--- config.mk ---
export PLATFORM = ihp-sg13g2
export DESIGN_NAME = dog_stream_ctrl
export DESIGN_NICKNAME = d
export VERILOG_FILES = /design/src/rtl/dog_pkg.sv /design/src/rtl/dog_delay_line.sv /design/src/rtl/dog_stream_ctrl.sv
export SDC_FILE = /design/constraint.sdc
export NUM_CORES = 1
export LEC_CHECK = 0
export BUFFER_PORTS_ARGS = -buffer_cell sg13g2_buf_1
export CORE_UTILIZATION = 45
export CTS_CLUSTER_DIAMETER = 60
export DETAILED_ROUTE_END_ITERATION = 10
export MAX_ROUTING_LAYER = Metal4
export PLACE_DENSITY_LB_ADDON = 0.2
export SLEW_MARGIN = 20
export SYNTH_ARGS = -nofsm -noshare
export SYNTH_HDL_FRONTEND = slang
export SYNTH_SLANG_ARGS = --single-unit
--- constraint.sdc ---
create_clock -name iclk -period 1.4 [get_ports iclk]
set_input_delay 0 -clock iclk [delete_from_list [all_inputs] [get_ports iclk]]
set_output_delay 0 -clock iclk [all_outputs]
set_load 0.05 [all_outputs]
--- src/rtl/dog_pkg.sv ---
//==============================================================================
// Module      : dog_pkg
// Description : Shared types and defaults for the DoG frame sequencer.
//               The border flag field is present only when
//               DOG_STREAM_BORDER_EN is defined.
// Revision    : 1.0 - initial release
//==============================================================================
`default_nettype none

package dog_pkg;

    // Default frame geometry.
    localparam int IMG_W_DEF    = 640;
    localparam int IMG_H_DEF    = 480;
    // The DoG subtractor has a single register stage.
    localparam int PIPE_LAT_DEF = 1;
    localparam int BORDER_DEF   = 2;

    // Coordinate fields in the side-band are sized for the largest supported frame.
    localparam int COORD_W      = 16;

    typedef enum logic [1:0] {
        IDLE  = 2'd0,
        RUN   = 2'd1,
        FLUSH = 2'd2,
        DONE  = 2'd3
    } state_t;

    // Side-band that travels alongside the DoG datapath.
    typedef struct packed {
        logic               valid;
        logic [COORD_W-1:0] x;
        logic [COORD_W-1:0] y;
        logic               sof;
        logic               eol;
        logic               eof;
`ifdef DOG_STREAM_BORDER_EN
        logic               border;
`endif
    } sideband_t;

endpackage

`default_nettype wire

--- src/rtl/dog_delay_line.sv ---
//==============================================================================
// Module      : dog_delay_line
// Description : Fixed-depth shift register with asynchronous active-low clear.
// Revision    : 1.0 - initial release
//==============================================================================
`default_nettype none

module dog_delay_line #(
    parameter int DEPTH = 1,
    parameter int WIDTH = 1
) (
    input  logic             clk_i,
    input  logic             rst_ni,
    input  logic [WIDTH-1:0] d_i,
    output logic [WIDTH-1:0] q_o
);

    logic [DEPTH-1:0][WIDTH-1:0] r_stage_q;

    // Shift one stage per clock; stage 0 takes the new input.
    always_ff @(posedge clk_i or negedge rst_ni) begin
        if (!rst_ni) begin
            r_stage_q <= '0;
        end else begin
            for (int i = DEPTH - 1; i > 0; i--) begin
                r_stage_q[i] <= r_stage_q[i-1];
            end
            r_stage_q[0] <= d_i;
        end
    end

    assign q_o = r_stage_q[DEPTH-1];

endmodule

`default_nettype wire

--- src/rtl/dog_stream_ctrl.sv ---
//==============================================================================
// Module      : dog_stream_ctrl
// Description : Frame sequencer for the DoG stage. Tracks pixel position,
//               generates framing/border markers aligned to the DoG output
//               and runs a start/busy/done handshake per frame.
//               Optional feature macro: DOG_STREAM_BORDER_EN (border flag).
// Revision    : 1.0 - initial release
//==============================================================================
`default_nettype none

module dog_stream_ctrl
    import dog_pkg::*;
#(
    parameter int IMG_W    = IMG_W_DEF,
    parameter int IMG_H    = IMG_H_DEF,
    parameter int PIPE_LAT = PIPE_LAT_DEF,
    parameter int BORDER   = BORDER_DEF
) (
    input  logic                     iclk,
    input  logic                     irst_n,
    input  logic                     istart,
    input  logic                     ipix_valid,
    output logic                     odog_valid,
    output logic [$clog2(IMG_W)-1:0] ox,
    output logic [$clog2(IMG_H)-1:0] oy,
    output logic                     osof,
    output logic                     oeol,
    output logic                     oeof,
    output logic                     oborder,
    output logic                     obusy,
    output logic                     odone,
    output logic                     oerr
);

    localparam int c_XW = $clog2(IMG_W);
    localparam int c_YW = $clog2(IMG_H);
    localparam int c_FW = (PIPE_LAT > 1) ? $clog2(PIPE_LAT) : 1;

    localparam logic [c_XW-1:0] c_X_LAST  = c_XW'(IMG_W - 1);
    localparam logic [c_YW-1:0] c_Y_LAST  = c_YW'(IMG_H - 1);
    localparam logic [c_FW-1:0] c_FL_LAST = c_FW'(PIPE_LAT - 1);

    state_t          r_state_q, w_state_d;
    logic [c_XW-1:0] r_x_q, w_x_d;
    logic [c_YW-1:0] r_y_q, w_y_d;
    logic [c_FW-1:0] r_flush_q, w_flush_d;
    logic            r_err_q, w_err_d;

    logic            w_accept;
    logic            w_x_last;
    logic            w_y_last;
    sideband_t       w_sb_in;
    sideband_t       w_sb_out;

    assign w_accept = (r_state_q == RUN) && ipix_valid;
    assign w_x_last = (r_x_q == c_X_LAST);
    assign w_y_last = (r_y_q == c_Y_LAST);

    // State, position, flush counter and sticky error registers.
    always_ff @(posedge iclk or negedge irst_n) begin
        if (!irst_n) begin
            r_state_q <= IDLE;
            r_x_q     <= '0;
            r_y_q     <= '0;
            r_flush_q <= '0;
            r_err_q   <= 1'b0;
        end else begin
            r_state_q <= w_state_d;
            r_x_q     <= w_x_d;
            r_y_q     <= w_y_d;
            r_flush_q <= w_flush_d;
            r_err_q   <= w_err_d;
        end
    end

    // Next-state logic: frame walk in RUN, latency drain in FLUSH, one-cycle DONE.
    always_comb begin
        w_state_d = r_state_q;
        w_x_d     = r_x_q;
        w_y_d     = r_y_q;
        w_flush_d = r_flush_q;
        // Any pixel strobe outside RUN is a protocol error and is not counted.
        w_err_d   = r_err_q | (ipix_valid && (r_state_q != RUN));

        case (r_state_q)
            IDLE: begin
                w_x_d     = '0;
                w_y_d     = '0;
                w_flush_d = '0;
                if (istart) begin
                    w_err_d   = 1'b0;
                    w_state_d = RUN;
                end
            end
            RUN: begin
                if (w_accept) begin
                    if (w_x_last) begin
                        w_x_d = '0;
                        if (w_y_last) begin
                            w_y_d     = '0;
                            w_state_d = FLUSH;
                        end else begin
                            w_y_d = r_y_q + c_YW'(1);
                        end
                    end else begin
                        w_x_d = r_x_q + c_XW'(1);
                    end
                end
            end
            FLUSH: begin
                if (r_flush_q == c_FL_LAST) begin
                    w_flush_d = '0;
                    w_state_d = DONE;
                end else begin
                    w_flush_d = r_flush_q + c_FW'(1);
                end
            end
            DONE: begin
                w_state_d = IDLE;
            end
            default: begin
                w_state_d = IDLE;
            end
        endcase
    end

    // Markers from the pre-increment position; all-zero when no pixel is accepted.
    always_comb begin
        w_sb_in = '0;
        if (w_accept) begin
            w_sb_in.valid  = 1'b1;
            w_sb_in.x      = COORD_W'(r_x_q);
            w_sb_in.y      = COORD_W'(r_y_q);
            w_sb_in.sof    = (r_x_q == '0) && (r_y_q == '0);
            w_sb_in.eol    = w_x_last;
            w_sb_in.eof    = w_x_last && w_y_last;
`ifdef DOG_STREAM_BORDER_EN
            w_sb_in.border = (int'(r_x_q) < BORDER) ||
                             (int'(r_x_q) >= IMG_W - BORDER) ||
                             (int'(r_y_q) < BORDER) ||
                             (int'(r_y_q) >= IMG_H - BORDER);
`endif
        end
    end

    dog_delay_line #(
        .DEPTH (PIPE_LAT),
        .WIDTH ($bits(sideband_t))
    ) u_delay (
        .clk_i  (iclk),
        .rst_ni (irst_n),
        .d_i    (w_sb_in),
        .q_o    (w_sb_out)
    );

    // Side-band is stored as zero when invalid, so the markers are already qualified.
    assign odog_valid = w_sb_out.valid;
    assign ox         = w_sb_out.x[c_XW-1:0];
    assign oy         = w_sb_out.y[c_YW-1:0];
    assign osof       = w_sb_out.sof;
    assign oeol       = w_sb_out.eol;
    assign oeof       = w_sb_out.eof;
`ifdef DOG_STREAM_BORDER_EN
    assign oborder    = w_sb_out.border;
`else
    assign oborder    = 1'b0;
    localparam int c_unused_border = BORDER;
`endif

    assign obusy = (r_state_q == RUN) || (r_state_q == FLUSH);
    assign odone = (r_state_q == DONE);
    assign oerr  = r_err_q;

    // Upper coordinate bits are always zero; they exist only to fit the shared struct.
    logic w_unused_hi;
    assign w_unused_hi = ^{w_sb_out.x[COORD_W-1:c_XW], w_sb_out.y[COORD_W-1:c_YW]};

endmodule

`default_nettype wire

==> results of run 1 <==
==> stage by stage <==
step / power [mW] / area, sq um / instances / hold WS, ps / util (%)
5_1_grt: 2.82 / 4170 / 258 / 102 / 53.4
3_3_place_gp: 2.22 / 3990 / 244 / 182 / 51.1
4_1_cts: 2.73 / 4170 / 258 / 94.8 / 53.4
3_5_place_dp: 2.23 / 3990 / 244 / 184 / 51.1
2_1_floorplan: 2.14 / 3680 / 200 / 97.0 / -
6_report: 2.72 / 4170 / 258 / 76.4 / 53.4
==> layer usage <==
metal / vias up / share of wire [%]
Metal5: - / 0
Metal1: 834 / -
Metal4: 0 / 3.6
Metal3: 44 / 47
Metal2: 702 / 50
==> power groups by stage <==
stage / registers [mW] / clock network (mW) / logic (mW)
final: 1.93 / 0.510 / 0.285
after global routing: 1.93 / 0.577 / 0.313
after CTS: 1.92 / 0.524 / 0.287
after detailed placement: 1.94 / 0 / 0.283
after global placement: 1.94 / 0 / 0.282
after floorplan: 2.01 / 0 / 0.130
==> cells in the mapped netlist, types with 2 or more instances <==
master	instances	area share (%)
mux2_1	5	2.5
nand2_1	9	1.8
nand3_1	10	2.5
dfrbpq_1	45	60
nand3b_1	2	0.69
buf_1	5	0.99
inv_1	11	1.6
nor3_1	2	0.49
and2_1	22	5.4
a21o_1	7	2.4
nor2_1	23	4.5
or2_1	4	0.99
nand4_1	5	1.5
xor2_1	2	0.79
buf_4	2	0.79
o21ai_1	10	2.5
xnor2_1	2	0.79
nand2b_1	3	0.74
nor4_1	9	2.7
a22oi_1	6	1.8
a21oi_1	4	0.99
nor2b_1	4	0.99
==> cell usage in the layout (no fill, tap or decap) <==
cell type and n:
dfrbpq_1 45, mux2_1 5, nor2b_1 4, buf_1 50, inv_1 14, a21oi_1 4, mux2_2 1, o21ai_1 10
a21o_1 7, buf_2 1, tielo 1, and3_1 1, or4_1 1, nand2_2 1, nor4_1 9, inv_2 1
or2_1 4, buf_4 9, nor2_1 23, xnor2_1 2, nor2_2 1, nand3b_1 2, nand3_1 10, xor2_1 2
a22oi_1 6, dlygate4sd3_1 2, and2_1 22, nor4_2 1, nor3_1 2, nand4_1 5, nand2_1 9, nand2b_1 3
==> sequential cells by signal, indices dropped and copies added, names as in the netlist <==
| name | cells |
|---|---|
| u_delay.q_o | 23 |
| r_y_q | 9 |
| r_x_q | 10 |
| r_state_q | 2 |
| oerr | 1 |
==> critical path: stages, from the launching register on <==
cell and delay [ps]:
dfrbpq_1 260, nand3_1 190, nor4_2 190, buf_1 170, nand4_1 150, xor2_1 130, nor2_1 50
==> how the worst max path moves through the flow <==
stage / endpoint / depth (start not counted) / from
2_1_floorplan: r_y_q[8] / 6 / r_x_q[2]
3_3_place_gp: r_y_q[1] / 6 / r_x_q[2]
3_5_place_dp: r_y_q[1] / 6 / r_x_q[2]
4_1_cts: r_y_q[1] / 6 / r_x_q[2]
5_1_grt: r_y_q[7] / 5 / r_x_q[3]
6_report: r_y_q[3] / 6 / r_x_q[2]
==> kinds of logic (layout without fill, tap and decap cells) <==
logic type | count (synthesis) | in the layout | synth area share, %
AO/OA/AOI/OAI | 27 | 27 | 7.63
XOR/XNOR | 4 | 4 | 1.58
buffers and inverters | 19 | 77 | 3.60
flip-flops | 45 | 45 | 59.9
multiplexers | 6 | 6 | 3.01
other | 1 | 1 | 0.197
AND/OR/NAND/NOR | 98 | 98 | 24.1
==> cell type report <==
type | instances | area [sq um]
fill | 459 | 3630
clock inverter | 3 | 16.3
clock buffer | 9 | 131
tie | 1 | 7.26
sequential | 45 | 2200
multi-input combinational | 135 | 1340
timing repair buffer | 53 | 405
inverter | 12 | 67.1
==> summary.txt, run 1 <==
Place
  • IO buf count: 29
  • DP Worst Slack: 178 ps
  • Routability cong.: 0.561
  • HPWL Detailed: 4.71 mm

Routing
  • DRT Metal2 WL: 3.08 mm
  • DRC viols: 0
  • Final ANT Viol Nets: 0
  • DR WL Metal4: 220 microns
  • Routed WL per cell: 24.0 microns
  • Metal3 routed WL: 2.89 mm
  • First-pass DRT Iterations: 4
  • Final wirelength: 6.20 mm
  • Routed vias/inst: 6.12
  • DR vias: 1,580
  • DRC marker count from the first detailed-route iteration: 85

Critical path
  • Worst setup path category: register to register
  • FF-to-FF End: r_y_q[3]
  • Critical Path Start Type: register
  • Depth of the worst register-to-register path: 6
  • Flop-to-flop setup slack: 140 ps
  • Worst Path Max Fanout: 8
  • Critical path data required time: 1510 ps
  • CP arrival: 1370 ps
  • CP Capture Type: register
  • Worst R2R Start: r_x_q[2]

Global routing
  • Gr busiest metal: Metal2
  • Initial antenna violation count: 0
  • GR Util Metal3: 9.48%
  • First-pass GRT wire length: 9.94 mm
  • Grt ovf: 0
  • GR Util Metal2: 14.2%
  • Largest net degree at the start of global routing: 9
  • Metal4 track demand over resource: 0.0909%
  • Vias in the first global route: 1,622
  • GRT Total Usage: 8.07%

Cells and area
  • Share of cells above drive strength 1: 5.81%
  • Syn-to-layout area delta: 13.2%
  • # diodes: 0
  • Final #Nets: 261

Timing
  • Max-fanout violation count: 0
  • RSZ-0062 raised after global routing: no
  • Worst-margin pin slew: 324 ps
  • Fin crit period: 1260 ps
  • Fmax: 792 MHz
  • Slew HR: 87.1%
  • Fin crit share: 90.2%
  • TNS Setup: 0 ps
  • Final Hold Viols: 0
  • Final setup margin: 137 ps
  • Final Max Slew Viols: 0
  • Worst clock skew: 7.55 ps
  • Final setup violation count: 0

Synthesis
  • Register bit total from synthesis: 45
  • Cell count after synthesis: 200
  • Synth Warn #: 1
  • Syn_nets: 204
  • Synth Area per Inst: 18.4 sq um
  • Most common flop cell mapped by yosys: dfrbpq_1
  • Post-synthesis sequential area ratio: 59.9%
  • Synth cell types: 30
  • Cell Area, Synth: 0.00368 sq mm

Pwr
  • Peak supply drop: 3.46 mV
  • Cell Pwr Density: 652 mW/mm^2
  • P_leak: 242 nW
  • Psw: 0.508 mW
  • Reg power frac: 70.8%
  • Sw frac: 18.7%
  • Comb pwr share: 10.5%
  • Clock power share: 18.8%
  • Internal power: 2.21 mW

Clocking
  • CTS buffer count: 9
  • Later-pin clock latency in the skew report: 230 ps
  • Hold_buf cts: 2
  • Clk sinks: 45
  • Root buf cell: buf_4
  • H-Tree Depth: 3
  • Post-CTS Setup Inserts: 0
  • Clk buf depth: 2
  • Post-CTS sizing: 0
  • TritonCTS clock tree: built
  • CTS clk-pin slew, worst paths: 50 ps

Floorplanning
  • Die Y: 125 microns
  • Core ar.: 0.00780 sq mm
  • Initial core utilization: 47.2%
  • Std-Cell Rows: 23
  • Die area: 0.0157 sq mm
  • I/O pins: 31
  • # Taps: 0
  • Die width: 125 microns

Flow run
  • Maximum Capacitance Violations: 0

Worst hold path
  • Hold Crit Class: input pin to asynchronous set/reset pin

Status
  • Status: completed
(Power assumes the default switching activity.)
==> run 2, diff against run 1 <==
Settings changed: CORE_UTILIZATION 45 to 54.
==> summary.txt, run 2 (synthesized netlist as in run 1, its figures left out) <==
Pwr
  • Peak supply drop: 3.88 mV (+12%)
  • Internal power: 2.21 mW (about the same)
  • Comb pwr share: 10.4% (about the same)
  • Cell Pwr Density: 648 mW/mm^2 (-0.70%)
  • Sw frac: 18.6% (-0.098 points)
  • Clock power share: 18.5% (-0.3 points)
  • P_leak: 162 nW (-33%)
  • Psw: 0.505 mW (-0.61%)
  • Reg power frac: 71.1% (+0.3 points)

Clocking
  • CTS clk-pin slew, worst paths: 50 ps (about the same)
  • Clk buf depth: 2 (unchanged)
  • Clk sinks: 45 (unchanged)
  • TritonCTS clock tree: built
  • Root buf cell: buf_4
  • Later-pin clock latency in the skew report: 230 ps (about the same)
  • CTS buffer count: 9 (unchanged)
  • H-Tree Depth: 3 (unchanged)

Timing
  • Fin crit share: 90.3% (+0.11 points)
  • Worst-margin pin slew: 247 ps (-77.0 ps)
  • Worst clock skew: 8.28 ps (+0.735 ps)
  • Slew HR: 90.1% (+3.1 points)
  • Final Max Slew Viols: 0 (unchanged)
  • TNS Setup: 0 ps (unchanged)
  • Final Hold Viols: 0 (unchanged)
  • Fin crit period: 1260 ps (+1.57 ps)
  • Max-fanout violation count: 0 (unchanged)
  • Fmax: 791 MHz (-0.12%)
  • Final setup violation count: 0 (unchanged)
  • Worst Hold Slack: 35.7 ps (-40.7 ps)

Critical path
  • CP Capture Type: register
  • FF-to-FF End: r_y_q[7]
  • Worst path slowest cell: dfrbpq_1
  • Flop-to-flop setup slack: 140 ps (about the same)
  • Worst Path Max Fanout: 8 (unchanged)
  • Critical Path Start Type: register
  • Crit path capture: r_y_q[7]
  • Crit-path cells: nand3_1, nor4_2, o21ai_1, buf_4, nor4_1, a21o_1
  • CP arrival: 1370 ps (about the same)
  • WP depth: 6 (unchanged)
  • Max incr delay on CP: 270 ps (about the same)
  • Critical path startpoint: r_x_q[2]
  • Cell family with most CP delay: simple AND/OR/NAND/NOR gates
  • Worst setup path category: register to register
  • Critical path data required time: 1510 ps (about the same)
  • Worst R2R Start: r_x_q[2]
  • Depth of the worst register-to-register path: 6 (unchanged)
  • Worst path bufs/invs: 1 (unchanged)

Routing
  • Routed vias/inst: 6.06 (-1.0%)
  • Routed WL per cell: 23.9 microns (-0.48%)
  • DRC marker count from the first detailed-route iteration: 95 (+12%)
  • First-pass DRT Iterations: 4 (unchanged)
  • DRC viols: 0 (unchanged)
  • Final wirelength: 6.26 mm (+1.1%)
  • DR vias: 1,588 (+0.51%)
  • Final ANT Viol Nets: 0 (unchanged)

Global routing
  • Largest net degree at the start of global routing: 9 (unchanged)
  • First-pass GRT wire length: 10.2 mm (+2.8%)
  • GRT Total Usage: 9.40% (+1.3 points)
  • Grt ovf: 0 (unchanged)
  • Initial antenna violation count: 0 (unchanged)
  • Vias in the first global route: 1,629 (+0.43%)

Cells and area
  • # diodes: 0 (unchanged)
  • Syn-to-layout area delta: 13.9%
  • Final Instance Area: 0.00419 sq mm (+0.61%)
  • Max FFs per register: 23 (unchanged)
  • Fin util: 64.4% (+11 points)
  • Share of cells above drive strength 1: 5.73% (-0.089 points)
  • # fillers: 338 (-26%)
  • Commonest non-fill, non-tap cell in the layout: buf_1
  • Final #Nets: 265 (+1.5%)
  • Most frequent cells in the layout: buf_1 (55), dfrbpq_1 (45), nor2_1 (23), and2_1 (22), inv_1 (14)

Floorplanning
  • I/O pins: 31 (unchanged)
  • Die width: 118 microns (-6.3%)
  • Core ar.: 0.00652 sq mm (-17%)
  • Std-Cell Rows: 21 (-8.7%)
  • # Taps: 0 (unchanged)
  • Die Y: 118 microns (-6.3%)
  • Die area: 0.0138 sq mm (-12%)
  • Initial core utilization: 56.5% (+9.3 points)

Status
  • Status: completed

Place
  • Area after DPL: 0.00399 sq mm (about the same)
  • HPWL Detailed: 4.83 mm (+2.6%)
  • Routability cong.: 0.564 (+0.66%)
  • IO buf count: 29 (unchanged)

Flow run
  • Maximum Capacitance Violations: 0 (unchanged)

Worst hold path
  • Hold Crit Class: input pin to asynchronous set/reset pin
[run 2: layout make-up]
type / count / area [sq um] / area share [%]
Multi-Input combinational cell: 135 / 1340 / 31.9
Inverter: 12 / 67.1 / 1.60
Clock inverter: 3 / 16.3 / 0.389
Timing Repair Buffer: 57 / 430 / 10.3
Tie cell: 1 / 7.26 / 0.173
Sequential cell: 45 / 2200 / 52.6
Clock buffer: 9 / 131 / 3.11
[run 2: power by group through the flow]
stage	Sequential (mW)	Combinational [mW]	Clock, mW
2_1_floorplan	2.01	0.130	0
3_3_place_gp	1.94	0.266	0
3_5_place_dp	1.95	0.273	0
4_1_cts	1.93	0.277	0.525
5_1_grt	1.94	0.307	0.579
6_report	1.93	0.282	0.504
[run 2: worst min path at each step]
stage / endpoint / slack [ps] / cells past startpoint
finish: r_state_q[1] / 40 / 1
global route: r_state_q[1] / 30 / 1
CTS: r_state_q[1] / 20 / 1
detailed placement: r_state_q[0] / 210 / 3
global placement: r_state_q[0] / 190 / 3
floorplan: oerr / 100 / 0
[run 2: metrics by stage]
stage / setup slack (ps) / std cells / power (mW)
after floorplan: 260 / 200 / 2.14
after global placement: 225 / 244 / 2.21
after detailed placement: 99.7 / 244 / 2.22
after CTS: 68.1 / 257 / 2.73
after global routing: -1.11 / 262 / 2.83
final: 135 / 262 / 2.72
[run 2: per-layer routing]
| metal | GRT usage [%] | part of all wire [%] | routed length, microns | vias up |
|---|---|---|---|---|
| Metal2 | 17.4 | 51 | 3200 | 689 |
| Metal1 | - | - | - | 842 |
| Metal3 | 10.1 | 44 | 2750 | 57 |
| Metal5 | - | 0 | 0 | - |
| Metal4 | 0.482 | 4.9 | 309 | 0 |
[run 2: worst register-to-register path: stages (launching register included)]
cell	delay, ps
dfrbpq_1	270
nand3_1	170
nor4_2	170
o21ai_1	110
buf_4	110
nor4_1	200
a21o_1	120
[run 2: what timing repair did]
action | CTS | global route
resized for setup | 0 | 0
endpoints found under the hold margin | 2 | 0
setup buffers | 0 | 5
setup endpoints to repair | 0 | 5
hold buffers | 1 | 0
==> run 3, diff against run 2 <==
Settings changed: MAX_ROUTING_LAYER Metal4 to unset.
==> summary.txt, run 3 (synthesized netlist as in run 1, its figures left out) <==
Status
  • Status: completed

Critical path
  • Critical Path Start Type: register
  • WP depth: 6 (unchanged)
  • Worst setup path category: register to register
  • CP arrival: 1360 ps (about the same)
  • CP Capture Type: register
  • Crit-path cells: nand3_1, nor4_2, buf_1, nand4_1, xor2_1, nor2_1
  • Max incr delay on CP: 260 ps (about the same)
  • Critical path data required time: 1500 ps (about the same)
  • Worst Path Max Fanout: 8 (unchanged)
  • Flop-to-flop setup slack: 140 ps (about the same)
  • Worst path slowest cell: dfrbpq_1
  • Cell family with most CP delay: simple AND/OR/NAND/NOR gates
  • Depth of the worst register-to-register path: 6 (unchanged)
  • Worst path bufs/invs: 1 (unchanged)

Timing
  • Slew HR: 90.2% (about the same)
  • Max-fanout violation count: 0 (unchanged)
  • Final Max Slew Viols: 0 (unchanged)
  • Worst clock skew: 10.1 ps (+1.78 ps)
  • Final setup margin: 145 ps (+9.47 ps)
  • Fmax: 797 MHz (+0.75%)
  • Final Hold Viols: 0 (unchanged)
  • Final setup violation count: 0 (unchanged)
  • Worst Hold Slack: 36.6 ps (+0.846 ps)
  • Fin crit period: 1260 ps (-9.46 ps)
  • Fin crit share: 89.7% (-0.68 points)
  • Worst-margin pin slew: 246 ps (-1.27 ps)

Place
  • Placed insts: 244 (unchanged)
  • Routability cong.: 0.460 (-18%)
  • IO buf count: 29 (unchanged)
  • HPWL Detailed: 4.83 mm (unchanged)
  • DP Worst Slack: 99.7 ps (unchanged)

Cells and area
  • Syn-to-layout area delta: 13.9% (unchanged)
  • Share of cells above drive strength 1: 5.73% (unchanged)
  • # fillers: 338 (unchanged)
  • Commonest non-fill, non-tap cell in the layout: buf_1
  • Max FFs per register: 23 (unchanged)
  • # diodes: 0 (unchanged)
  • Final Non-Filler Cells: 262 (unchanged)
  • Multi-input gate area: 0.00134 sq mm (unchanged)
  • Final #Nets: 265 (unchanged)
  • Most frequent cells in the layout: buf_1 (55), dfrbpq_1 (45), nor2_1 (23), and2_1 (22), inv_1 (14)
  • Total area of sequential cells: 0.00220 sq mm (unchanged)

Global routing
  • Gr busiest metal: Metal2
  • Largest net degree at the start of global routing: 9 (unchanged)
  • Vias in the first global route: 1,615 (-0.86%)
  • Metal4 track demand over resource: 0.482% (unchanged)
  • GRT Total Usage: 6.76% (-2.6 points)
  • First-pass GRT wire length: 10.2 mm (about the same)
  • Grt ovf: 0 (unchanged)
  • Initial antenna violation count: 0 (unchanged)
  • GR Util Metal3: 10.1% (unchanged)
  • GR Util Metal2: 17.5% (+0.069 points)

Pwr
  • P_leak: 162 nW (unchanged)
  • Cell Pwr Density: 648 mW/mm^2 (about the same)
  • Comb pwr share: 10.4% (about the same)
  • Sw frac: 18.6% (+0.045 points)
  • Internal power: 2.21 mW (about the same)
  • Peak supply drop: 4.02 mV (+3.4%)
  • Clock power share: 18.6% (about the same)
  • Reg power frac: 71.0% (about the same)
  • Psw: 0.507 mW (+0.30%)
  • Overall power: 2.72 mW (about the same)

Routing
  • Final wirelength: 6.25 mm (-0.21%)
  • DRC marker count from the first detailed-route iteration: 80 (-16%)
  • Routed WL per cell: 23.8 microns (-0.21%)
  • Final ANT Viol Nets: 0 (unchanged)
  • First-pass DRT Iterations: 4 (unchanged)
  • Routed vias/inst: 5.94 (-2.0%)
  • DRC viols: 0 (unchanged)
  • DR vias: 1,557 (-2.0%)

Clocking
  • H-Tree Depth: 3 (unchanged)
  • CTS buffer count: 9 (unchanged)
  • Post-CTS sizing: 0 (unchanged)
  • Clk buf depth: 2 (unchanged)
  • Clk sinks: 45 (unchanged)
  • Root buf cell: buf_4
  • Later-pin clock latency in the skew report: 230 ps (about the same)
  • CTS clk-pin slew, worst paths: 50 ps (about the same)
  • TritonCTS clock tree: built

Floorplanning
  • Die area: 0.0138 sq mm (unchanged)
  • # Taps: 0 (unchanged)
  • I/O pins: 31 (unchanged)
  • Die Y: 118 microns (unchanged)
  • Core ar.: 0.00652 sq mm (unchanged)
  • Std-Cell Rows: 21 (unchanged)
  • Die width: 118 microns (unchanged)
  • Initial core utilization: 56.5% (unchanged)

Flow run
  • Maximum Capacitance Violations: 0 (unchanged)

Worst hold path
  • Hold Crit Class: input pin to asynchronous set/reset pin
==> run 3: cell type report <==
cell class                 count  area share [%]
clock buffer                   9            3.11
timing repair buffer          57            10.3
inverter                      12            1.60
sequential                    45            52.6
tie                            1           0.173
clock inverter                 3           0.389
multi-input combinational    135            31.9
==> run 3: per-layer routing <==
| metal | part of all wire (%) | wire length, microns |
|---|---|---|
| Metal5 | 0 | 0 |
| Metal4 | 4.4 | 274 |
| Metal3 | 44 | 2740 |
| Metal2 | 52 | 3230 |
==> run 3: final timing paths <==
kind | endpoint | start
hold reg to reg | oerr | oerr
max in group asynchronous | u_delay.q_o[35] | irst_n
min in group iclk | r_x_q[9] | ipix_valid
hold / removal | r_state_q[1] | irst_n
setup / recovery | r_y_q[3] | r_x_q[2]
setup reg to reg | r_y_q[3] | r_x_q[2]
==> run 3: power by group through the flow <==
stage	Sequential (mW)	Clock (mW)	Combinational [mW]
after floorplan	2.01	0	0.130
after global placement	1.94	0	0.266
after detailed placement	1.95	0	0.273
after CTS	1.93	0.525	0.277
after global routing	1.94	0.580	0.307
final	1.93	0.506	0.282
==> run 3: through the flow <==
step,TNS [ps],utilization (%),instance area [sq um]
2_1_floorplan,0,-,3680
3_5_place_dp,0,61.2,3990
4_1_cts,0,63.7,4150
3_3_place_gp,0,61.2,3990
5_1_grt,-2.67,64.4,4190
6_report,0,64.4,4190
==> run 3: repair_timing <==
item | 4_1_cts | 5_1_grt
setup buffers | 0 | 5
endpoints found under the hold margin | 2 | 0
setup endpoints to repair | 0 | 5
hold buffers | 1 | 0
